--- src/rtl/alu_result_latch_if.sv ---
// Sequencer <-> result-latch bundle: request, operand bus and latched outputs.
// The sequencer side is the master; the latch itself is the slave.
interface alu_result_latch_if;
  logic       start;
  logic [2:0] func;
  logic       ld_cond;
  logic [7:0] b_in;
  logic [7:0] and_in;
  logic [7:0] or_in;
  logic [7:0] xor_in;
  logic [7:0] not_in;
  logic [7:0] sum_in;
  logic       carry_in;
  logic       busy;
  logic       done;
  logic [7:0] result;
  logic       flag_z;
  logic       flag_s;
  logic       flag_c;

  modport master (
    output start, func, ld_cond, b_in, and_in, or_in, xor_in, not_in, sum_in, carry_in,
    input  busy, done, result, flag_z, flag_s, flag_c
  );

  modport slave (
    input  start, func, ld_cond, b_in, and_in, or_in, xor_in, not_in, sum_in, carry_in,
    output busy, done, result, flag_z, flag_s, flag_c
  );
endinterface

--- src/rtl/alu_result_latch.sv ---
// ALU result stage: on start, waits SETTLE_CYCLES for the relay outputs to settle,
// then latches the selected result and (optionally) the Z/S/C flags.
module alu_result_latch #(
  parameter int SETTLE_CYCLES = 4,
  parameter int CNT_W         = 4
) (
  input logic               clk,
  input logic               reset_n,
  alu_result_latch_if.slave bus
);
  localparam logic [1:0] IDLE   = 2'b00;
  localparam logic [1:0] SETTLE = 2'b01;
  localparam logic [1:0] DONE   = 2'b10;

  localparam logic [2:0] F_ADD = 3'b000;
  localparam logic [2:0] F_INC = 3'b001;
  localparam logic [2:0] F_AND = 3'b010;
  localparam logic [2:0] F_OR  = 3'b011;
  localparam logic [2:0] F_XOR = 3'b100;
  localparam logic [2:0] F_NOT = 3'b101;
  localparam logic [2:0] F_SHL = 3'b110;

  localparam logic [CNT_W-1:0] CNT_LOAD = CNT_W'(SETTLE_CYCLES - 1);

  logic [1:0]       state;
  logic [CNT_W-1:0] cnt;
  logic [2:0]       func_q;
  logic             ld_q;
  logic [7:0]       sel;
  logic             carry_sel;
  logic             busy_q;
  logic             done_q;
  logic [7:0]       result_q;
  logic             z_q;
  logic             s_q;
  logic             c_q;

  // Operand mux keyed on the func captured at start, never the live port.
  always_comb begin
    sel       = 8'h00;
    carry_sel = 1'b0;
    case (func_q)
      F_ADD, F_INC: begin
        sel       = bus.sum_in;
        carry_sel = bus.carry_in;
      end
      F_AND:   sel = bus.and_in;
      F_OR:    sel = bus.or_in;
      F_XOR:   sel = bus.xor_in;
      F_NOT:   sel = bus.not_in;
      F_SHL:   sel = {bus.b_in[6:0], bus.b_in[7]};
      default: sel = 8'h00;
    endcase
  end

  always_ff @(posedge clk or negedge reset_n) begin
    if (!reset_n) begin
      state    <= IDLE;
      cnt      <= '0;
      func_q   <= 3'b000;
      ld_q     <= 1'b0;
      busy_q   <= 1'b0;
      done_q   <= 1'b0;
      result_q <= 8'h00;
      z_q      <= 1'b0;
      s_q      <= 1'b0;
      c_q      <= 1'b0;
    end else begin
      case (state)
        IDLE: begin
          done_q <= 1'b0;
          if (bus.start) begin
            func_q <= bus.func;
            ld_q   <= bus.ld_cond;
            cnt    <= CNT_LOAD;
            busy_q <= 1'b1;
            state  <= SETTLE;
          end
        end
        SETTLE: begin
          if (cnt != '0) begin
            cnt <= cnt - 1'b1;
          end else begin
            result_q <= sel;
            if (ld_q) begin
              z_q <= (sel == 8'h00);
              s_q <= sel[7];
              c_q <= carry_sel;
            end
            busy_q <= 1'b0;
            done_q <= 1'b1;
            state  <= DONE;
          end
        end
        DONE: begin
          done_q <= 1'b0;
          state  <= IDLE;
        end
        default: begin
          busy_q <= 1'b0;
          done_q <= 1'b0;
          state  <= IDLE;
        end
      endcase
    end
  end

  assign bus.busy   = busy_q;
  assign bus.done   = done_q;
  assign bus.result = result_q;
  assign bus.flag_z = z_q;
  assign bus.flag_s = s_q;
  assign bus.flag_c = c_q;
endmodule

--- src/flat_wrapper.sv ---
// flat-port wrapper written by rule: the top's interface ports become plain ports
module alu_result_latch_flat 
#(
  parameter int SETTLE_CYCLES = 4,
  parameter int CNT_W         = 4
)
  (clk, reset_n, bus_start, bus_func, bus_ld_cond, bus_b_in, bus_and_in, bus_or_in, bus_xor_in, bus_not_in, bus_sum_in, bus_carry_in, bus_busy, bus_done, bus_result, bus_flag_z, bus_flag_s, bus_flag_c);
  alu_result_latch_if bus_i ();
  input logic clk;
  input logic reset_n;
  input wire logic [$bits(bus_i.start)-1:0] bus_start;
  input wire logic [$bits(bus_i.func)-1:0] bus_func;
  input wire logic [$bits(bus_i.ld_cond)-1:0] bus_ld_cond;
  input wire logic [$bits(bus_i.b_in)-1:0] bus_b_in;
  input wire logic [$bits(bus_i.and_in)-1:0] bus_and_in;
  input wire logic [$bits(bus_i.or_in)-1:0] bus_or_in;
  input wire logic [$bits(bus_i.xor_in)-1:0] bus_xor_in;
  input wire logic [$bits(bus_i.not_in)-1:0] bus_not_in;
  input wire logic [$bits(bus_i.sum_in)-1:0] bus_sum_in;
  input wire logic [$bits(bus_i.carry_in)-1:0] bus_carry_in;
  output wire logic [$bits(bus_i.busy)-1:0] bus_busy;
  output wire logic [$bits(bus_i.done)-1:0] bus_done;
  output wire logic [$bits(bus_i.result)-1:0] bus_result;
  output wire logic [$bits(bus_i.flag_z)-1:0] bus_flag_z;
  output wire logic [$bits(bus_i.flag_s)-1:0] bus_flag_s;
  output wire logic [$bits(bus_i.flag_c)-1:0] bus_flag_c;
  assign bus_i.start = bus_start;
  assign bus_i.func = bus_func;
  assign bus_i.ld_cond = bus_ld_cond;
  assign bus_i.b_in = bus_b_in;
  assign bus_i.and_in = bus_and_in;
  assign bus_i.or_in = bus_or_in;
  assign bus_i.xor_in = bus_xor_in;
  assign bus_i.not_in = bus_not_in;
  assign bus_i.sum_in = bus_sum_in;
  assign bus_i.carry_in = bus_carry_in;
  assign bus_busy = bus_i.busy;
  assign bus_done = bus_i.done;
  assign bus_result = bus_i.result;
  assign bus_flag_z = bus_i.flag_z;
  assign bus_flag_s = bus_i.flag_s;
  assign bus_flag_c = bus_i.flag_c;
  alu_result_latch #(.SETTLE_CYCLES(SETTLE_CYCLES), .CNT_W(CNT_W)) u_core (.clk(clk), .reset_n(reset_n), .bus(bus_i));
endmodule
--- config.mk ---
export PLATFORM = ihp-sg13g2
export DESIGN_NAME = alu_result_latch_flat
export DESIGN_NICKNAME = d
export VERILOG_FILES = /design/src/rtl/alu_result_latch_if.sv /design/src/rtl/alu_result_latch.sv /design/src/flat_wrapper.sv
export SDC_FILE = /design/constraint.sdc
export NUM_CORES = 1
export LEC_CHECK = 0
export BUFFER_PORTS_ARGS = -buffer_cell sg13g2_buf_4
export CAP_MARGIN = 15
export CORE_ASPECT_RATIO = 0.8
export CORE_UTILIZATION = 50
export CTS_BUF_LIST = sg13g2_buf_16
export CTS_CLUSTER_SIZE = 7
export DETAILED_ROUTE_END_ITERATION = 10
export PLACE_DENSITY = 0.82
export RECOVER_POWER = 100
export SYNTH_ARGS = -nofsm -noshare
export SYNTH_HDL_FRONTEND = slang
export SYNTH_SLANG_ARGS = --single-unit
--- constraint.sdc ---
create_clock -name clk -period 1.42 [get_ports clk]
set_input_delay 0.142 -clock clk [delete_from_list [all_inputs] [get_ports clk]]
set_output_delay 0.142 -clock clk [all_outputs]
set_load 0.03 [all_outputs]
--- ihp-sg13g2_excerpts/config.mk ---
# From ihp-sg13g2/config.mk (excerpt)
# A value set with ?= is a default, which the design's own settings replace.
export DONT_USE_CELLS += \
sg13g2_lgcp_1 \
sg13g2_sighold \
sg13g2_slgcp_1 \
sg13g2_dfrbp_2
export CORE_MARGIN ?= 17.5
export PLACE_DENSITY ?= 0.65
export MIN_ROUTING_LAYER    ?= Metal2
export MAX_ROUTING_LAYER    ?= Metal5
--- ihp-sg13g2_excerpts/tech.lef ---
# From ihp-sg13g2/lef/sg13g2_tech.lef (excerpt)
LAYER Metal2
  TYPE ROUTING ;
  DIRECTION VERTICAL ;
  PITCH 0.48 ;
  WIDTH 0.20 ;
END Metal2
LAYER Metal3
  TYPE ROUTING ;
  DIRECTION HORIZONTAL ;
  PITCH 0.42 ;
  WIDTH 0.20 ;
END Metal3
LAYER Metal4
  TYPE ROUTING ;
  DIRECTION VERTICAL ;
  PITCH 0.48 ;
  WIDTH 0.20 ;
END Metal4
LAYER Metal5
  TYPE ROUTING ;
  DIRECTION HORIZONTAL ;
  PITCH 0.42 ;
  WIDTH 0.20 ;
END Metal5
# From ihp-sg13g2/lef/sg13g2_stdcell.lef (excerpt)
SITE CoreSite
  CLASS CORE ;
  SIZE 0.48 BY 3.78 ;
END CoreSite
--- ihp-sg13g2_excerpts/setRC.tcl ---
# From ihp-sg13g2/setRC.tcl (excerpt)
# kohm/um and pF/um, for estimates until the routed wires are extracted.
set_layer_rc -layer Metal2 -resistance 2.53519E-03 -capacitance 1.69121E-04
set_layer_rc -layer Metal3 -resistance 1.54329E-03 -capacitance 1.82832E-04
set_layer_rc -layer Metal4 -resistance 6.31424E-04 -capacitance 1.66454E-04
set_layer_rc -layer Metal5 -resistance 6.84051E-04 -capacitance 8.57431E-05
set_wire_rc -signal -resistance 2.07259E-03 -capacitance 1.73072E-04
set_wire_rc -clock -resistance 2.48603E-03 -capacitance 1.44812E-04
--- ihp-sg13g2_excerpts/cells.lib ---
/* An excerpt, not the whole library; the values are those that the flow read. It holds, for a
   selection of cell families, the type with the most total area after synthesis of the first run.
   It also covers part of the worst setup path after synthesis of the first run. Some of that path's
   arcs have their delay table, with only the index points near the path's slews and loads. Of an
   arc's conditions, only those that set its delay on the path are kept. Other cells, attributes and
   tables are omitted. */
/* ihp-sg13g2/lib/sg13g2_stdcell_typ_1p20V_25C.lib */
library (sg13g2_stdcell_typ_1p20V_25C) {
  delay_model : table_lookup;
  capacitive_load_unit (1,pf);
  leakage_power_unit : "1pW";
  time_unit : "1ns";
  voltage_unit : "1V";
  nom_temperature : 25;
  nom_voltage : 1.2;
  operating_conditions (sg13g2_stdcell_typ_1p20V_25C) {
    process : 1;
    temperature : 25;
    voltage : 1.2;
  }
  lu_table_template (TIMING_DELAY_7x7ds1) {
    variable_1 : input_net_transition;
    variable_2 : total_output_net_capacitance;
  }
  cell (sg13g2_a21oi_1) {
    area : 9.072;
    cell_leakage_power : 114.477;
    pin (Y) {
      direction : "output";
      function : "!((A1*A2)+B1)";
      max_capacitance : 0.3;
    }
    pin (A1) {
      direction : "input";
      capacitance : 0.00301392;
      rise_capacitance : 0.00298592;
      fall_capacitance : 0.00304192;
    }
    pin (A2) {
      direction : "input";
      capacitance : 0.00304949;
      rise_capacitance : 0.00309582;
      fall_capacitance : 0.00300316;
    }
    pin (B1) {
      direction : "input";
      capacitance : 0.00287829;
      rise_capacitance : 0.0029488;
      fall_capacitance : 0.00280779;
    }
  }
  cell (sg13g2_a221oi_1) {
    area : 14.5152;
    pin (Y) {
      direction : "output";
      function : "!((A1*A2)+(B1*B2)+C1)";
      max_capacitance : 0.3;
      timing () {
        related_pin : "A2";
        timing_sense : negative_unate;
        timing_type : combinational;
        when : "(A1 * B1 * !B2 * !C1)";
        cell_rise (TIMING_DELAY_7x7ds1) {
          index_1 ("0.0186, 0.0966");
          index_2 ("0.001, 0.0234, 0.039");
          values ( \
            "0.118621, 0.318279, 0.455509", \
            "0.148888, 0.349803, 0.48724" \
          );
        }
      }
    }
    pin (A1) {
      direction : "input";
      capacitance : 0.00296655;
      rise_capacitance : 0.00294125;
      fall_capacitance : 0.00299185;
    }
    pin (A2) {
      direction : "input";
      capacitance : 0.00300247;
      rise_capacitance : 0.00305076;
      fall_capacitance : 0.00295419;
    }
    pin (B1) {
      direction : "input";
      capacitance : 0.00292453;
      rise_capacitance : 0.00291621;
      fall_capacitance : 0.00293285;
    }
    pin (B2) {
      direction : "input";
      capacitance : 0.00302059;
      rise_capacitance : 0.00308525;
      fall_capacitance : 0.00295594;
    }
    pin (C1) {
      direction : "input";
      capacitance : 0.0028559;
      rise_capacitance : 0.00293337;
      fall_capacitance : 0.00277843;
    }
  }
  cell (sg13g2_buf_4) {
    area : 14.5152;
    pin (X) {
      direction : "output";
      function : "A";
      max_capacitance : 1.2;
      timing () {
        related_pin : "A";
        timing_sense : positive_unate;
        timing_type : combinational;
        cell_rise (TIMING_DELAY_7x7ds1) {
          index_1 ("0.0186, 0.0966");
          index_2 ("0.001, 0.0936");
          values ( \
            "0.0708627, 0.146472", \
            "0.112562, 0.189354" \
          );
        }
      }
    }
    pin (A) {
      direction : "input";
      capacitance : 0.00370215;
      rise_capacitance : 0.0038592;
      fall_capacitance : 0.00354511;
    }
  }
  cell (sg13g2_dfrbpq_1) {
    area : 48.9888;
    cell_leakage_power : 510.516;
    pin (Q) {
      direction : "output";
      function : "IQ";
      max_capacitance : 0.3;
      timing () {
        related_pin : "CLK";
        timing_sense : non_unate;
        timing_type : rising_edge;
        cell_rise (TIMING_DELAY_7x7ds1) {
          index_1 ("0.0186, 0.0966");
          index_2 ("0.001, 0.0234");
          values ( \
            "0.156312, 0.221556", \
            "0.193883, 0.259702" \
          );
        }
      }
    }
    pin (CLK) {
      direction : "input";
      capacitance : 0.00276968;
      rise_capacitance : 0.00296935;
      fall_capacitance : 0.00253673;
    }
    pin (D) {
      direction : "input";
      capacitance : 0.00141962;
      rise_capacitance : 0.00140953;
      fall_capacitance : 0.00142972;
    }
    pin (RESET_B) {
      direction : "input";
      capacitance : 0.00508666;
      rise_capacitance : 0.00509659;
      fall_capacitance : 0.00507838;
    }
    ff (IQ,IQN) {
      clear : "RESET_B'";
      clocked_on : "CLK";
      next_state : "D";
    }
  }
  cell (sg13g2_mux2_2) {
    area : 19.9584;
    cell_leakage_power : 309.292;
    pin (X) {
      direction : "output";
      function : "(!S*A0)+(S*A1)";
      max_capacitance : 0.6;
      timing () {
        related_pin : "S";
        timing_sense : negative_unate;
        timing_type : combinational;
        when : "(A0 * !A1)";
        cell_fall (TIMING_DELAY_7x7ds1) {
          index_1 ("0.0186, 0.0966");
          index_2 ("0.001, 0.0468");
          values ( \
            "0.15996, 0.238554", \
            "0.193317, 0.272163" \
          );
        }
      }
    }
    pin (A0) {
      direction : "input";
      capacitance : 0.00277208;
      rise_capacitance : 0.00281155;
      fall_capacitance : 0.0027326;
    }
    pin (A1) {
      direction : "input";
      capacitance : 0.00287527;
      rise_capacitance : 0.00291488;
      fall_capacitance : 0.00283566;
    }
    pin (S) {
      direction : "input";
      capacitance : 0.00504218;
      rise_capacitance : 0.0050886;
      fall_capacitance : 0.00499575;
    }
  }
  cell (sg13g2_nand4_1) {
    area : 10.8864;
    pin (Y) {
      direction : "output";
      function : "!(A*B*C*D)";
      max_capacitance : 0.3;
      timing () {
        related_pin : "C";
        timing_sense : negative_unate;
        timing_type : combinational;
        cell_fall (TIMING_DELAY_7x7ds1) {
          index_1 ("0.174, 0.3294");
          index_2 ("0.001, 0.0234");
          values ( \
            "0.122763, 0.31317", \
            "0.149237, 0.359991" \
          );
        }
      }
    }
    pin (A) {
      direction : "input";
      capacitance : 0.00287103;
      rise_capacitance : 0.00290247;
      fall_capacitance : 0.00283958;
    }
    pin (B) {
      direction : "input";
      capacitance : 0.00301034;
      rise_capacitance : 0.00310698;
      fall_capacitance : 0.00291369;
    }
    pin (C) {
      direction : "input";
      capacitance : 0.00302907;
      rise_capacitance : 0.00313842;
      fall_capacitance : 0.00291972;
    }
    pin (D) {
      direction : "input";
      capacitance : 0.00299934;
      rise_capacitance : 0.00312127;
      fall_capacitance : 0.00287742;
    }
  }
  cell (sg13g2_o21ai_1) {
    area : 9.072;
    cell_leakage_power : 126.64;
    pin (Y) {
      direction : "output";
      function : "!((A1+A2)*B1)";
      max_capacitance : 0.3;
      timing () {
        related_pin : "A2";
        timing_sense : negative_unate;
        timing_type : combinational;
        cell_rise (TIMING_DELAY_7x7ds1) {
          index_1 ("0.0186, 0.0966");
          index_2 ("0.001, 0.0234, 0.039");
          values ( \
            "0.0584838, 0.216364, 0.323736", \
            "0.0878974, 0.251992, 0.359716" \
          );
        }
      }
    }
    pin (A1) {
      direction : "input";
      capacitance : 0.00337155;
      rise_capacitance : 0.00346418;
      fall_capacitance : 0.00327892;
    }
    pin (A2) {
      direction : "input";
      capacitance : 0.0033406;
      rise_capacitance : 0.00352754;
      fall_capacitance : 0.00315366;
    }
    pin (B1) {
      direction : "input";
      capacitance : 0.00320963;
      rise_capacitance : 0.00329962;
      fall_capacitance : 0.00311964;
    }
  }
}
# Word level (Yosys, flattened, before mapping)
# Index checks and enable logic that the tools add are counted.
[word_totals]
reg_bits = 23
latch_bits = 0
mem_bits_rw = 0
romBits = 0
out_inout_bits = 13
mem_count = 0
[classes]
add_sub_neg = 1
n_mul = 0
n_div = 0
magnitude_cmp = 0
n_eq_ne = 11
shift = 0
n_mux = 13
bitwise_logic = 2
n_reduce_logical = 12
[op_table]
columns = ["op", "count"]
rows = [
  ["$pmux W8 S6", 1],
  ["$eq A3 B3 Y1 const B", 3],
  ["$reduce_and A3 Y1", 3],
  ["$logic_not A8 Y1", 1],
  ["$mux W4", 2],
  ["$pmux W4 S2", 1],
  ["$eq A3 B2 Y1 const B", 2],
  ["$reduce_and A2 Y1", 3],
  ["$mux W1", 5],
  ["$mux W2", 2],
  ["$ne A2 B2 Y1 const B", 2],
  ["$pmux W2 S2", 1],
  ["$reduce_bool A4 Y1", 1],
  ["$sub A4 B1 Y4 const B", 1],
  ["$eq A3 B1 Y1 const B", 1],
  ["$logic_not A3 Y1", 1],
  ["$pmux W1 S3", 1],
  ["$eq A2 B1 Y1 const B", 1],
  ["$eq A2 B2 Y1 const B", 1],
  ["$logic_not A2 Y1", 1],
  ["$ne A2 B1 Y1 const B", 1],
  ["$not A1 Y1", 2],
  ["$reduce_bool A2 Y1", 1],
  ["$reduce_or A2 Y1", 1],
]

# Logic depth before layout (Yosys ltp)
# Gate-level depths: netlist of the first run.
[logic_depth]
ltp_word = 4
mapped_depth = 7
mapped_depth_nobuf = 5

# Least setup slack after synthesis of the first run
# OpenSTA, ideal clock, no wires.
[synth_timing]
kind = "register to register"
startpoint = "register u_core.func_q[1]"
endpoint = "register u_core.z_q (netlist: u_core.bus.flag_z)"
setup_time_ns = 0.129
t_arrival_ns = 0.951
t_required_ns = 1.291
setup_slack_ns = 0.340
path_stages_with_launch = 6
n_path_buf = 1
synth_period_minus_slack_ns = 1.080
cell_sequence = "dfrbpq_1 buf_4 mux2_2 a221oi_1 nand4_1 o21ai_1"
[synth_between]
elab_chain_cells = 4
elab_cells_between_ends = 10
classes_between = "6 x eq/ne; 1 x mux; 3 x reduce/logical"
[synth_rtl]
columns = ["item", "line_no", "rtl"]
rows = [
  ["from (decl)", "alu_result_latch.sv:27", "logic [2:0] func_q;"],
  ["from (signal assigned)", "alu_result_latch.sv:73", "func_q <= bus.func;"],
  ["$eq A3 B1 Y1 / $logic_not A3 Y1 (equally long branches)", "alu_result_latch.sv:42", "case (func_q)"],
  ["$reduce_or A2 Y1", "alu_result_latch.sv:42", ""],
  ["$pmux W8 S6 (*)", "alu_result_latch.sv:42", ""],
  ["$logic_not A8 Y1 (*)", "alu_result_latch.sv:86", "z_q <= (sel == 8'h00);"],
  ["to (signal assigned)", "alu_result_latch.sv:86", ""],
  ["to (decl)", "alu_result_latch.sv:34", "logic z_q;"],
]
# Every way passes the cells marked *; elsewhere a longest branch is shown, timed or not.
# A chain may end at the register's enable or synchronous reset.

# Worst setup path in the final report of the first run
[layout_timing]
startpoint = "register u_core.func_q[0]"
endpoint = "register u_core.result_q[3] (netlist: u_core.bus.result[3])"
[layout_between]
elab_chain_cells = 3
elab_cells_between_ends = 9
classes_between = "6 x eq/ne; 1 x mux; 2 x reduce/logical"
[layout_rtl]
columns = ["item", "line_no", "rtl"]
rows = [
  ["$eq A3 B1 Y1 / $logic_not A3 Y1 (equally long branches)", "alu_result_latch.sv:42", ""],
  ["$reduce_or A2 Y1", "alu_result_latch.sv:42", ""],
  ["$pmux W8 S6 (*)", "alu_result_latch.sv:42", ""],
  ["to (signal assigned)", "alu_result_latch.sv:84", "result_q <= sel;"],
  ["to (decl)", "alu_result_latch.sv:33", "logic [7:0] result_q;"],
]
# Marks and branches as above.

# Use of the excerpt's cells after synthesis of the first run
[synth_cells_by_type]
columns = ["cell_type", "count", "total_area_um2"]
rows = [
  ["dfrbpq_1", 23, 1126.7],
  ["mux2_2", 10, 199.6],
  ["a21oi_1", 16, 145.2],
  ["o21ai_1", 14, 127.0],
  ["a221oi_1", 5, 72.6],
  ["nand4_1", 3, 32.7],
  ["buf_4", 1, 14.5],
  ["types not in the excerpt (21)", 90, 999.5],
  ["total", 162, 2717.7],
]

# Cell delays on the worst setup path before layout of the first run
# OpenSTA, ideal clock, no wires.
[synth_path_start]
kind = "register to register"
launch_clk_at_ns = 0.0000
[synth_path_arcs]
columns = ["cell_type", "arc", "edge_in_out", "input_slew_ns", "load_cap_pF", "cell_delay_ns"]
rows = [
  ["dfrbpq_1", "CLK -> Q", "rise -> rise", 0.0000, 0.0202, 0.2032],
  ["buf_4", "A -> X", "rise -> rise", 0.0909, 0.0305, 0.1339],
  ["mux2_2", "S -> X", "rise -> fall", 0.0495, 0.0030, 0.1765],
  ["a221oi_1", "A2 -> Y", "fall -> rise", 0.0363, 0.0098, 0.2037],
  ["nand4_1", "C -> Y", "rise -> fall", 0.1906, 0.0032, 0.1441],
  ["o21ai_1", "A2 -> Y", "fall -> rise", 0.0921, 0.0014, 0.0892],
]
[synth_capture]
t_arrival_ns = 0.9506
t_required_ns = 1.2906
setup_slack_ns = 0.3400

==> metrics.md, run 1 <==
| Metric | Value |
|---|---|
| Placed inst area | 3660 um^2 |
| WHS | 0.175 ns |
| Starting DRT DRC Count | 42 |
| Largest stage delay, worst path | ~0.25 ns |
| Worst Path Max Fanout | 8 |
| Initial antenna violation count | 0 |
| Maximum root-to-sink buffer count | 2 |
| Port buffer count | 68 |
| Most frequent cell after synthesis | dfrbpq_1 |
| FF-to-FF setup slack | 0.16 ns |
| Reg clk slew, reported paths | 0.02 ns |
| Setup TNS | 0 ns |
| Tot GR Track Use | 8.13% |
| Tap Cells | 0 |
| Post-DP HPWL | between 5000 and 6000 um |
| Setup Buffers After CTS | 0 |
| Die ar. | 11900 um^2 |
| Htree depth | 2 |
| Reg area | 1130 um^2 |
| Grt ovf | 0 |
| Rows | 17 |
| Pins over their fanout limit | 0 |
| Metal4 routed WL | 196 um |
| Crit Path Category | flip-flop to flip-flop |
| CTS buffer count | 5 |
| DR WL/cell | 27.9 um |
| Sequential element share of the synthesized area | 41.5% |
| Setup crit start kind | flip-flop |
| Post-synth top area cell | dfrbpq_1 |
| Yosys cell types | 28 |
| Fillers | 245 |
| Setup WS pre-CTS | ~0.2 ns |
| Top-area cell type share of the netlist area | 41.5% |
| DRT antenna net count | 0 |
| Fmax | just under 800 MHz |
| Gpl congestion | 0.500 |
| Mapped Cells | 162 |
| Most frequent cell on the critical path | mux2_1 |
| Pleak | 128 nW |
| Total wire length | 6850 um |
| IO Pins | a little under 70 |
| Final hold viol count | 0 |
| Clock Latency Late Sink | approximately 0.13 ns |
| Largest net degree at the start of global routing | 9 |
| Cells along the critical path | buf_2 > buf_1 > mux2_2 > mux2_1 > nor2_1 > a21oi_1 > mux2_1 |
| DR pass1 iterations | 4 |
| Worst Tran Pin Value | 0.416 ns |
| Final setup fails | 0 |
| Post-synthesis net count | around 220 |
| Outcome | complete, no violations |
| Buf/Inv on CP | 2 |
| Die width | around 120 um |
| Footprint of the multi-input gates | around 1300 um^2 |
| Mapped Area | 2720 um^2 |
| Drt via density | 6.12 |
| Worst Setup End Kind | flip-flop |
| WL Metal2 | around 3800 um |
| Post-route setup slack | between 0.15 and 0.2 ns |
| CTS tree | done |
| Largest cells by area after synthesis | dfrbpq_1 (41%), mux2_2 (7.3%), a21oi_1 (5.3%), mux2_1 (4.7%), o21ai_1 (4.7%) |
| Crit path max-delay cell type | dfrbpq_1 |
| Vias in the first global route | 1557 |
| Max-Slew Margin vs Limit | 83.4% |
| Via Count | 1505 |
| Syn avg cell area | 16.8 um^2 |
| RSZ-0062 raised after global routing | false |
| FF+latch count, synth | 23 |
| Worst Skew | ~0.0008 ns |
| Routed wl Metal3 | 2890 um |
| Main synth FF type | dfrbpq_1 |
| Final Cell Area | between 3000 and 4000 um^2 |
| Largest delay share family, worst path | multiplexers |
| Root Buffer | buf_16 |
| CTS sink count | 23 |
| DP Cell Count | 240 |
| Crit path arrival time | 1.27 ns |
| Yosys warns | 1 |
| PwrDens | 951 nW/um^2 |
| Fin cells | 246 |
| Nets | 303 |
| Post_cts resized | 0 |
| CP required | 1.43 ns |
| Fraction of layout cells with a size suffix above 1 | 29.7% |
| P&R area growth vs syn | 39.0% |
| Top cells by count, synth | dfrbpq_1 (23), a21oi_1 (16), nor2_1 (14), o21ai_1 (14) |
| Initial Util | 51.5% |
| HP Class | input pin to flip-flop |
| First-pass GRT wire length | 10900 um |
| Maxcap violations | 0 |
| Antenna Cells | 0 |
| Core area | 5270 um^2 |
| DRC | 0 |
| Die extent in y | around 100 um |
| Max-slew violation count | 0 |
| Max VDD drop | roughly 4 mV |
| Cts hold-fix bufs | 0 |
| Period utilisation layout | 88.5% |
| Minimum clock period | roughly 1.3 ns |
## power breakdown
part / internal [mW] / switching [mW] / total [mW]
clock network: 0.514 / 0.190 / 0.704
registers: 1.27 / 0.163 / 1.43
logic: 0.665 / 0.791 / 1.46
## worst paths after layout
path	start	end	depth (start not counted)
worst max-delay path	u_core.func_q[0]	u_core.bus.result[3]	7
max in group asynchronous	reset_n	u_core.bus.result[3]	2
min in group asynchronous	reset_n	u_core.bus.flag_c	1
worst min register to register	u_core.bus.flag_s	u_core.bus.flag_s	2
worst max register to register	u_core.func_q[0]	u_core.bus.result[3]	7
worst min-delay path	bus_func[0]	u_core.func_q[0]	3
## cell usage in the layout (no fill, tap or decap), types with 2 or more instances in the layout
cell / synthesis / final
buf_4: 1 / 54
buf_1: 0 / 31
dfrbpq_1: 23 / 23
a21oi_1: 16 / 16
o21ai_1: 14 / 14
nor2_1: 14 / 14
and2_1: 10 / 10
mux2_2: 10 / 10
nand2_1: 9 / 9
inv_1: 7 / 8
nor2b_1: 6 / 7
mux2_1: 7 / 7
nand2b_1: 6 / 6
a22oi_1: 6 / 6
a221oi_1: 5 / 5
buf_16: 2 / 5
nand3_1: 4 / 4
nand4_1: 3 / 3
nor3_1: 2 / 3
nand3b_1: 2 / 2
nor4_1: 2 / 2
## area by class of cell
type,instances,share of cell area [%]
Sequential cell,23,29.8
Multi-Input combinational cell,122,35.3
Clock inverter,1,0.144
Inverter,8,1.20
Timing Repair Buffer,87,27.6
Clock buffer,5,6.00
## through the flow
| stage | util, % | total power, mW |
|---|---|---|
| floorplan | - | 2.57 |
| CTS | 73.8 | 3.72 |
| global placement | 69.3 | 2.92 |
| finish | 71.6 | 3.59 |
| detailed placement | 69.3 | 2.99 |
| global route | 71.6 | 3.78 |
## flip-flops by register name (all words and copies together), names as in the netlist
signal,flops
u_core.bus.busy,1
u_core.ld_q,1
u_core.state,2
u_core.cnt,4
u_core.bus.flag_s,1
u_core.bus.flag_z,1
u_core.func_q,3
u_core.bus.result,8
u_core.bus.flag_c,1
u_core.bus.done,1
## logic make-up (layout without fill, tap and decap cells)
logic type	Yosys count	in the layout	synth area share, %
compound gates	42	42	15.5
mux	18	18	13.4
simple gates	62	62	20.4
flops	23	23	41.5
buf+inv	17	101	9.15
## worst reg2reg max path: stages, from the launching register on
cell and delay, ns:
dfrbpq_1 0.25, buf_2 0.17, buf_1 0.16, mux2_2 0.20, mux2_1 0.12, nor2_1 0.06
a21oi_1 0.05, mux2_1 0.14
## layer usage
metal   track usage (%)  share of wire [%]  vias to the layer above
Metal1                -                  -                      765
Metal2             21.1                 55                      709
Metal3             12.3                 42                       29
Metal4            0.157                2.9                        2
Metal5                0              0.088                        -
Note: power is estimated with default switching activity, not from simulation.
==> run 2: changes to the inputs <==
--- a/config.mk
+++ b/config.mk
@@ -8,11 +8,11 @@
 export BUFFER_PORTS_ARGS = -buffer_cell sg13g2_buf_4
 export CAP_MARGIN = 15
 export CORE_ASPECT_RATIO = 0.8
-export CORE_UTILIZATION = 50
+export CORE_UTILIZATION = 41
 export CTS_BUF_LIST = sg13g2_buf_16
 export CTS_CLUSTER_SIZE = 7
 export DETAILED_ROUTE_END_ITERATION = 10
-export PLACE_DENSITY = 0.82
+export PLACE_DENSITY = 0.76
 export RECOVER_POWER = 100
 export SYNTH_ARGS = -nofsm -noshare
 export SYNTH_HDL_FRONTEND = slang
==> metrics.md, run 2 (same netlist as run 1, synthesis figures left out) <==
| Metric | Value |
|---|---|
| DRC | 0 (unchanged) |
| CTS sink count | 23 (unchanged) |
| Largest stage delay, worst path | 0.25 ns (about the same) |
| Most common cell after layout, fill and taps aside | buf_4 |
| Metal4 routed WL | 50 um (-74%) |
| Pins over their fanout limit | 0 (unchanged) |
| Largest net degree at the start of global routing | 9 (unchanged) |
| CTS tree | done |
| Total wire length | 6360 um (-7.3%) |
| Starting DRT DRC Count | 57 (+36%) |
| Post_cts resized | 0 (unchanged) |
| Drt via density | 5.73 (-6.4%) |
| Clock Latency Late Sink | 0.13 ns (about the same) |
| Htree depth | 2 (unchanged) |
| Minimum clock period | 1.27 ns (+0.0132 ns) |
| Max reg flops | 8 (unchanged) |
| Antenna Cells | 0 (unchanged) |
| Fraction of layout cells with a size suffix above 1 | 29.4% (-0.29 points) |
| Buf/Inv on CP | 1 (-1) |
| Worst Tran Pin Value | 0.389 ns (-0.0272 ns) |
| Reg area | 1130 um^2 (unchanged) |
| Period utilisation layout | 89.4% (+0.93 points) |
| Maxcap violations | 0 (unchanged) |
| Setup Buffers After CTS | 0 (unchanged) |
| Highest Signal Layer | Metal4 |
| Worst Setup End Kind | flip-flop |
| CP required | 1.42 ns (about the same) |
| Gpl congestion | 0.489 (-2.2%) |
| Hold Startpoint | bus_func[2] |
| DRT antenna net count | 0 (unchanged) |
| Cells along the critical path | buf_2 > mux2_2 > a22oi_1 > and2_1 > nand4_1 > o21ai_1 |
| DR WL/cell | 25.9 um (-6.9%) |
| R2R depth | 6 (-1) |
| Fillers | 351 (+43%) |
| Crit path max-delay cell type | dfrbpq_1 |
| Max-slew violation count | 0 (unchanged) |
| Setup crit start kind | flip-flop |
| Root Buffer | buf_16 |
| Total chip power | 3.50 mW (-2.6%) |
| Maximum root-to-sink buffer count | 2 (unchanged) |
| Pleak | 177 nW (+39%) |
| Die extent in y | 108 um (+6.8%) |
| Via Count | 1403 (-6.8%) |
| DR pass1 iterations | 4 (unchanged) |
| Worst Skew | 0.000858 ns (+0.0000593 ns) |
| Post-DP HPWL | 5470 um (-5.1%) |
| Tot GR Track Use | 6.82% (-1.3 points) |
| IO Pins | 69 (unchanged) |
| Initial Util | 44.0% (-7.5 points) |
| Fmax | 788 MHz (-1.0%) |
| P&R area growth vs syn | 38.1% |
| Max-Slew Margin vs Limit | 84.5% (+1.1 points) |
| Rows | 18 (+1) |
| Max VDD drop | 10.6 mV (+170%) |
| FF-to-FF setup slack | 0.15 ns (about the same) |
| WHS | 0.170 ns (-0.00532 ns) |
| CTS buffer count | 5 (unchanged) |
| Initial antenna violation count | 0 (unchanged) |
| Crit path arrival time | 1.27 ns (about the same) |
| Hold Path Sink | u_core.func_q[2] |
| Routed wl Metal3 | 2720 um (-6.0%) |
| First-pass GRT wire length | 10100 um (-7.2%) |
| Largest delay share family, worst path | simple AND/OR/NAND/NOR gates |
| Cts hold-fix bufs | 0 (unchanged) |
| Port buffer count | 68 (unchanged) |
| Vias in the first global route | 1525 (-2.1%) |
| RSZ-0062 raised after global routing | false |
| Final hold viol count | 0 (unchanged) |
| Hold Crit Depth | 3 (unchanged) |
| Grt ovf | 0 (unchanged) |
| Commonest cells after routing, fill and taps aside | buf_4 (54), buf_1 (31), dfrbpq_1 (23) |
| Outcome | complete, no violations |
| RR Endpoint | u_core.bus.flag_z |
| WL Metal2 | 3580 um (-4.6%) |
| Worst flop-to-flop path startpoint | u_core.func_q[0] |
| Core area | 6170 um^2 (+17%) |
| Setup TNS | 0 ns (unchanged) |
| HP Class | input pin to flip-flop |
| PwrDens | 932 nW/um^2 (-2.0%) |
| Tap Cells | 0 (unchanged) |
| Die ar. | 13600 um^2 (+15%) |
| Worst Path Max Fanout | 8 (unchanged) |
| Final setup fails | 0 (unchanged) |
| Crit Path Category | flip-flop to flip-flop |
| Die width | 126 um (+7.3%) |
| Reg clk slew, reported paths | 0.02 ns (about the same) |
| Nets | 302 (-0.33%) |
| Footprint of the multi-input gates | 1330 um^2 (unchanged) |
## run 2: cell count changes in the layout (fill, tap and decap cells not counted), sizes merged
| cell | change |
|---|---|
| buf | -1 |
## run 2: stage by stage
step | instances | util, % | worst slack [ns] | instance area, um^2
floorplan | 162 | - | 0.340 | 2720
global placement | 239 | 58.9 | 0.207 | 3630
detailed placement | 239 | 58.9 | 0.186 | 3630
CTS | 245 | 62.6 | 0.158 | 3870
global route | 245 | 60.8 | 0.0706 | 3750
finish | 245 | 60.8 | 0.150 | 3750
## run 2: area by class of cell
class,count,area share (%)
clock inverter,1,0.145
timing repair buffer,86,27.1
inverter,8,1.21
multi-input combinational,122,35.5
clock buffer,5,6.04
sequential,23,30.0
## run 2: how the worst max path moves through the flow
| stage | depth (start not counted) | startpoint | endpoint | slack, ns |
|---|---|---|---|---|
| finish | 6 | u_core.func_q[0] | u_core.bus.flag_z | 0.15 |
| global route | 7 | u_core.func_q[1] | u_core.bus.flag_z | 0.07 |
| CTS | 6 | u_core.func_q[0] | u_core.bus.flag_z | 0.16 |
| detailed placement | 6 | u_core.func_q[0] | u_core.bus.flag_z | 0.19 |
| global placement | 6 | u_core.func_q[0] | u_core.bus.flag_z | 0.21 |
| floorplan | 5 | u_core.func_q[1] | u_core.bus.flag_z | 0.34 |
## run 2: tightest hold or removal path, stage by stage
cell and delay [ns]:
buf_4 0.06, nand2_1 0.03, o21ai_1 0.04
## run 2: layer usage
layer,vias up,track usage (%)
Metal1,765,-
Metal2,627,18.1
Metal3,11,10.3
Metal4,0,0
Metal5,-,0
## run 2: report_power, final
group	switching (mW)	internal (mW)
registers	0.151	1.27
logic	0.742	0.639
clock network	0.186	0.514
total	1.08	2.42
==> run 3: changes to the inputs <==
--- a/config.mk
+++ b/config.mk
@@ -5,6 +5,7 @@
 export SDC_FILE = /design/constraint.sdc
 export NUM_CORES = 1
 export LEC_CHECK = 0
+export ABC_AREA = 1
 export BUFFER_PORTS_ARGS = -buffer_cell sg13g2_buf_4
 export CAP_MARGIN = 15
 export CORE_ASPECT_RATIO = 0.8
@@ -12,7 +13,7 @@
 export CTS_BUF_LIST = sg13g2_buf_16
 export CTS_CLUSTER_SIZE = 7
 export DETAILED_ROUTE_END_ITERATION = 10
-export PLACE_DENSITY = 0.76
+export PLACE_DENSITY = 0.77
 export RECOVER_POWER = 100
 export SYNTH_ARGS = -nofsm -noshare
 export SYNTH_HDL_FRONTEND = slang
==> metrics.md, run 3 <==
| Metric | Value |
|---|---|
| FF+latch count, synth | 23 (unchanged) |
| Initial antenna violation count | 0 (unchanged) |
| Crit Path Category | flip-flop to flip-flop |
| Total wire length | 6160 um (-3.1%) |
| Main synth FF type | dfrbpq_1 |
| Root Buffer | buf_16 |
| Mapped Area | 2500 um^2 (-8.0%) |
| Final setup fails | 0 (unchanged) |
| DRC | 0 (unchanged) |
| Setup TNS | 0 ns (unchanged) |
| Worst Skew | 0.00109 ns (+0.000230 ns) |
| Worst flop-to-flop path startpoint | u_core.func_q[1] |
| Max-slew violation count | 0 (unchanged) |
| Largest cells by area after synthesis | dfrbpq_1 (45%), nand2_1 (8.7%), nor2_1 (6.7%), nand3_1 (6.5%), nor2b_1 (5.8%) |
| IO Pins | 69 (unchanged) |
| Htree depth | 2 (unchanged) |
| Total chip power | 3.24 mW (-7.4%) |
| Via Count | 1352 (-3.6%) |
| Period utilisation layout | 86.4% (-3.0 points) |
| Pleak | 169 nW (-4.4%) |
| Max VDD drop | 6.52 mV (-38%) |
| Setup crit start kind | flip-flop |
| Top-area cell type share of the netlist area | 45.1% (+3.6 points) |
| Tot GR Track Use | 7.13% (+0.31 points) |
| Initial Util | 42.3% (-1.7 points) |
| Antenna Cells | 0 (unchanged) |
| First-pass GRT wire length | 9910 um (-1.7%) |
| Drt via density | 5.30 (-7.4%) |
| Post-DP HPWL | 5380 um (-1.6%) |
| Hold Startpoint | bus_func[0] |
| Nets | 312 (+3.3%) |
| Vias in the first global route | 1496 (-1.9%) |
| Post-synth top area cell | dfrbpq_1 |
| Worst Setup End Kind | flip-flop |
| Sequential element share of the synthesized area | 45.1% (+3.6 points) |
| Worst Path Max Fanout | 8 (unchanged) |
| Max reg flops | 8 (unchanged) |
| Clock Latency Late Sink | 0.13 ns (about the same) |
| CP required | 1.44 ns (+0.02 ns) |
| Starting DRT DRC Count | 24 (-58%) |
| Post-synthesis net count | 232 (+6.4%) |
| Maxcap violations | 0 (unchanged) |
| Most common cell after layout, fill and taps aside | buf_4 |
| Most frequent cell after synthesis | nand2_1 |
| Outcome | complete, no violations |
| R2R depth | 10 (+4) |
| Grt ovf | 0 (unchanged) |
| RR Endpoint | u_core.bus.flag_z |
| Setup Buffers After CTS | 0 (unchanged) |
| Die extent in y | 105 um (-2.8%) |
| Yosys warns | 1 (unchanged) |
| DR WL/cell | 24.1 um (-6.9%) |
| Die width | 122 um (-3.0%) |
| Final hold viol count | 0 (unchanged) |
| Worst Tran Pin Value | 0.286 ns (-0.103 ns) |
| Syn avg cell area | 14.2 um^2 (-15%) |
| Yosys cell types | 23 (-18%) |
| Fmax | 815 MHz (+3.5%) |
| Crit path arrival time | 1.24 ns (-0.03 ns) |
| Post_cts resized | 0 (unchanged) |
| PwrDens | 908 nW/um^2 (-2.5%) |
| Port buffer count | 68 (unchanged) |
| RSZ-0062 raised after global routing | false |
| HP Class | input pin to flip-flop |
| CTS tree | done |
| Hold Crit Depth | 3 (unchanged) |
| Max-Slew Margin vs Limit | 88.6% (+4.1 points) |
| Tap Cells | 0 (unchanged) |
| Die ar. | 12800 um^2 (-5.6%) |
| P&R area growth vs syn | 42.7% |
| Pins over their fanout limit | 0 (unchanged) |
| Gpl congestion | 0.564 (+16%) |
| Cts hold-fix bufs | 0 (unchanged) |
| Commonest cells after routing, fill and taps aside | buf_4 (54), nand2_1 (31), nor2_1 (25) |
| CTS sink count | 23 (unchanged) |
| Maximum root-to-sink buffer count | 2 (unchanged) |
| Fraction of layout cells with a size suffix above 1 | 26.7% (-2.7 points) |
| Largest net degree at the start of global routing | 9 (unchanged) |
| Core area | 5910 um^2 (-4.2%) |
| CTS buffer count | 5 (unchanged) |
| Mapped Cells | 176 (+8.6%) |
| Top cells by count, synth | nand2_1 (30), dfrbpq_1 (23), nor2_1 (23) |
| DR pass1 iterations | 4 (unchanged) |
| Minimum clock period | 1.23 ns (-0.0429 ns) |
| Fillers | 346 (-1.4%) |
| Hold Path Sink | u_core.func_q[0] |
| Reg clk slew, reported paths | 0.02 ns (about the same) |
| DRT antenna net count | 0 (unchanged) |
| Rows | 18 (unchanged) |
| FF-to-FF setup slack | 0.19 ns (+0.04 ns) |
## run 3: cell count changes after synthesis, moves of 5 or more
cell      before  now
nor2b_1        6   16
nand3_1        4   18
and2_1        10    1
nor2_1        14   23
a221oi_1       5    0
mux2_2        10    0
mux2_1         7    2
nand2_1        9   30
## run 3: worst max-delay path by stage
stage	startpoint	end	cells after the start
after global placement	u_core.func_q[1]	u_core.bus.flag_z	9
after CTS	u_core.func_q[1]	u_core.bus.flag_z	10
final	u_core.func_q[1]	u_core.bus.flag_z	10
after detailed placement	u_core.func_q[1]	u_core.bus.flag_z	10
after global routing	u_core.func_q[1]	u_core.bus.flag_z	10
after floorplan	u_core.func_q[1]	u_core.bus.flag_z	11
## run 3: where the power goes
part / internal, mW / switching [mW]
sequential: 1.26 / 0.114
combinational: 0.430 / 0.728
clock: 0.514 / 0.191
## run 3: worst max-delay path, cell delays in order, from the launching register on
cell      delay [ns]
dfrbpq_1        0.24
buf_1           0.16
nor3_2          0.12
inv_1           0.07
nor2b_2         0.03
nor2_1          0.05
nor2b_1         0.16
nand2_1         0.08
nor2_1          0.08
nand3_1         0.08
nand2_1         0.04
## run 3: metal layers
layer   track usage [%]  wire (um)  up-vias
Metal4                0         20        0
Metal5                0          0        -
Metal1                -          -      754
Metal2             17.3       3380      594
Metal3             11.8       2760        4
## run 3: final cells by class
| class | count | area, um^2 | share of cell area [%] |
|---|---|---|---|
| Multi-Input combinational cell | 132 | 1150 | 32.3 |
| Sequential cell | 23 | 1130 | 31.6 |
| Inverter | 17 | 103 | 2.90 |
| Clock buffer | 5 | 227 | 6.36 |
| Timing Repair Buffer | 77 | 951 | 26.7 |
| Clock inverter | 1 | 5.44 | 0.153 |
## run 3: logic make-up after synthesis
kind of cell	synth area share [%]
simple gates	34.6
compound gates	11.1
flops	45.1
buf+inv	7.77
mux	1.45
## run 3: per-stage QoR
stage	std cells	hold WS, ns	worst slack [ns]	util, %	instance area (um^2)
floorplan	176	0.239	0.475	-	2500
global placement	249	0.275	0.257	58.6	3470
detailed placement	249	0.276	0.227	58.6	3470
CTS	255	0.168	0.212	62.6	3700
global route	255	0.178	0.0537	60.3	3570
finish	255	0.176	0.193	60.3	3570
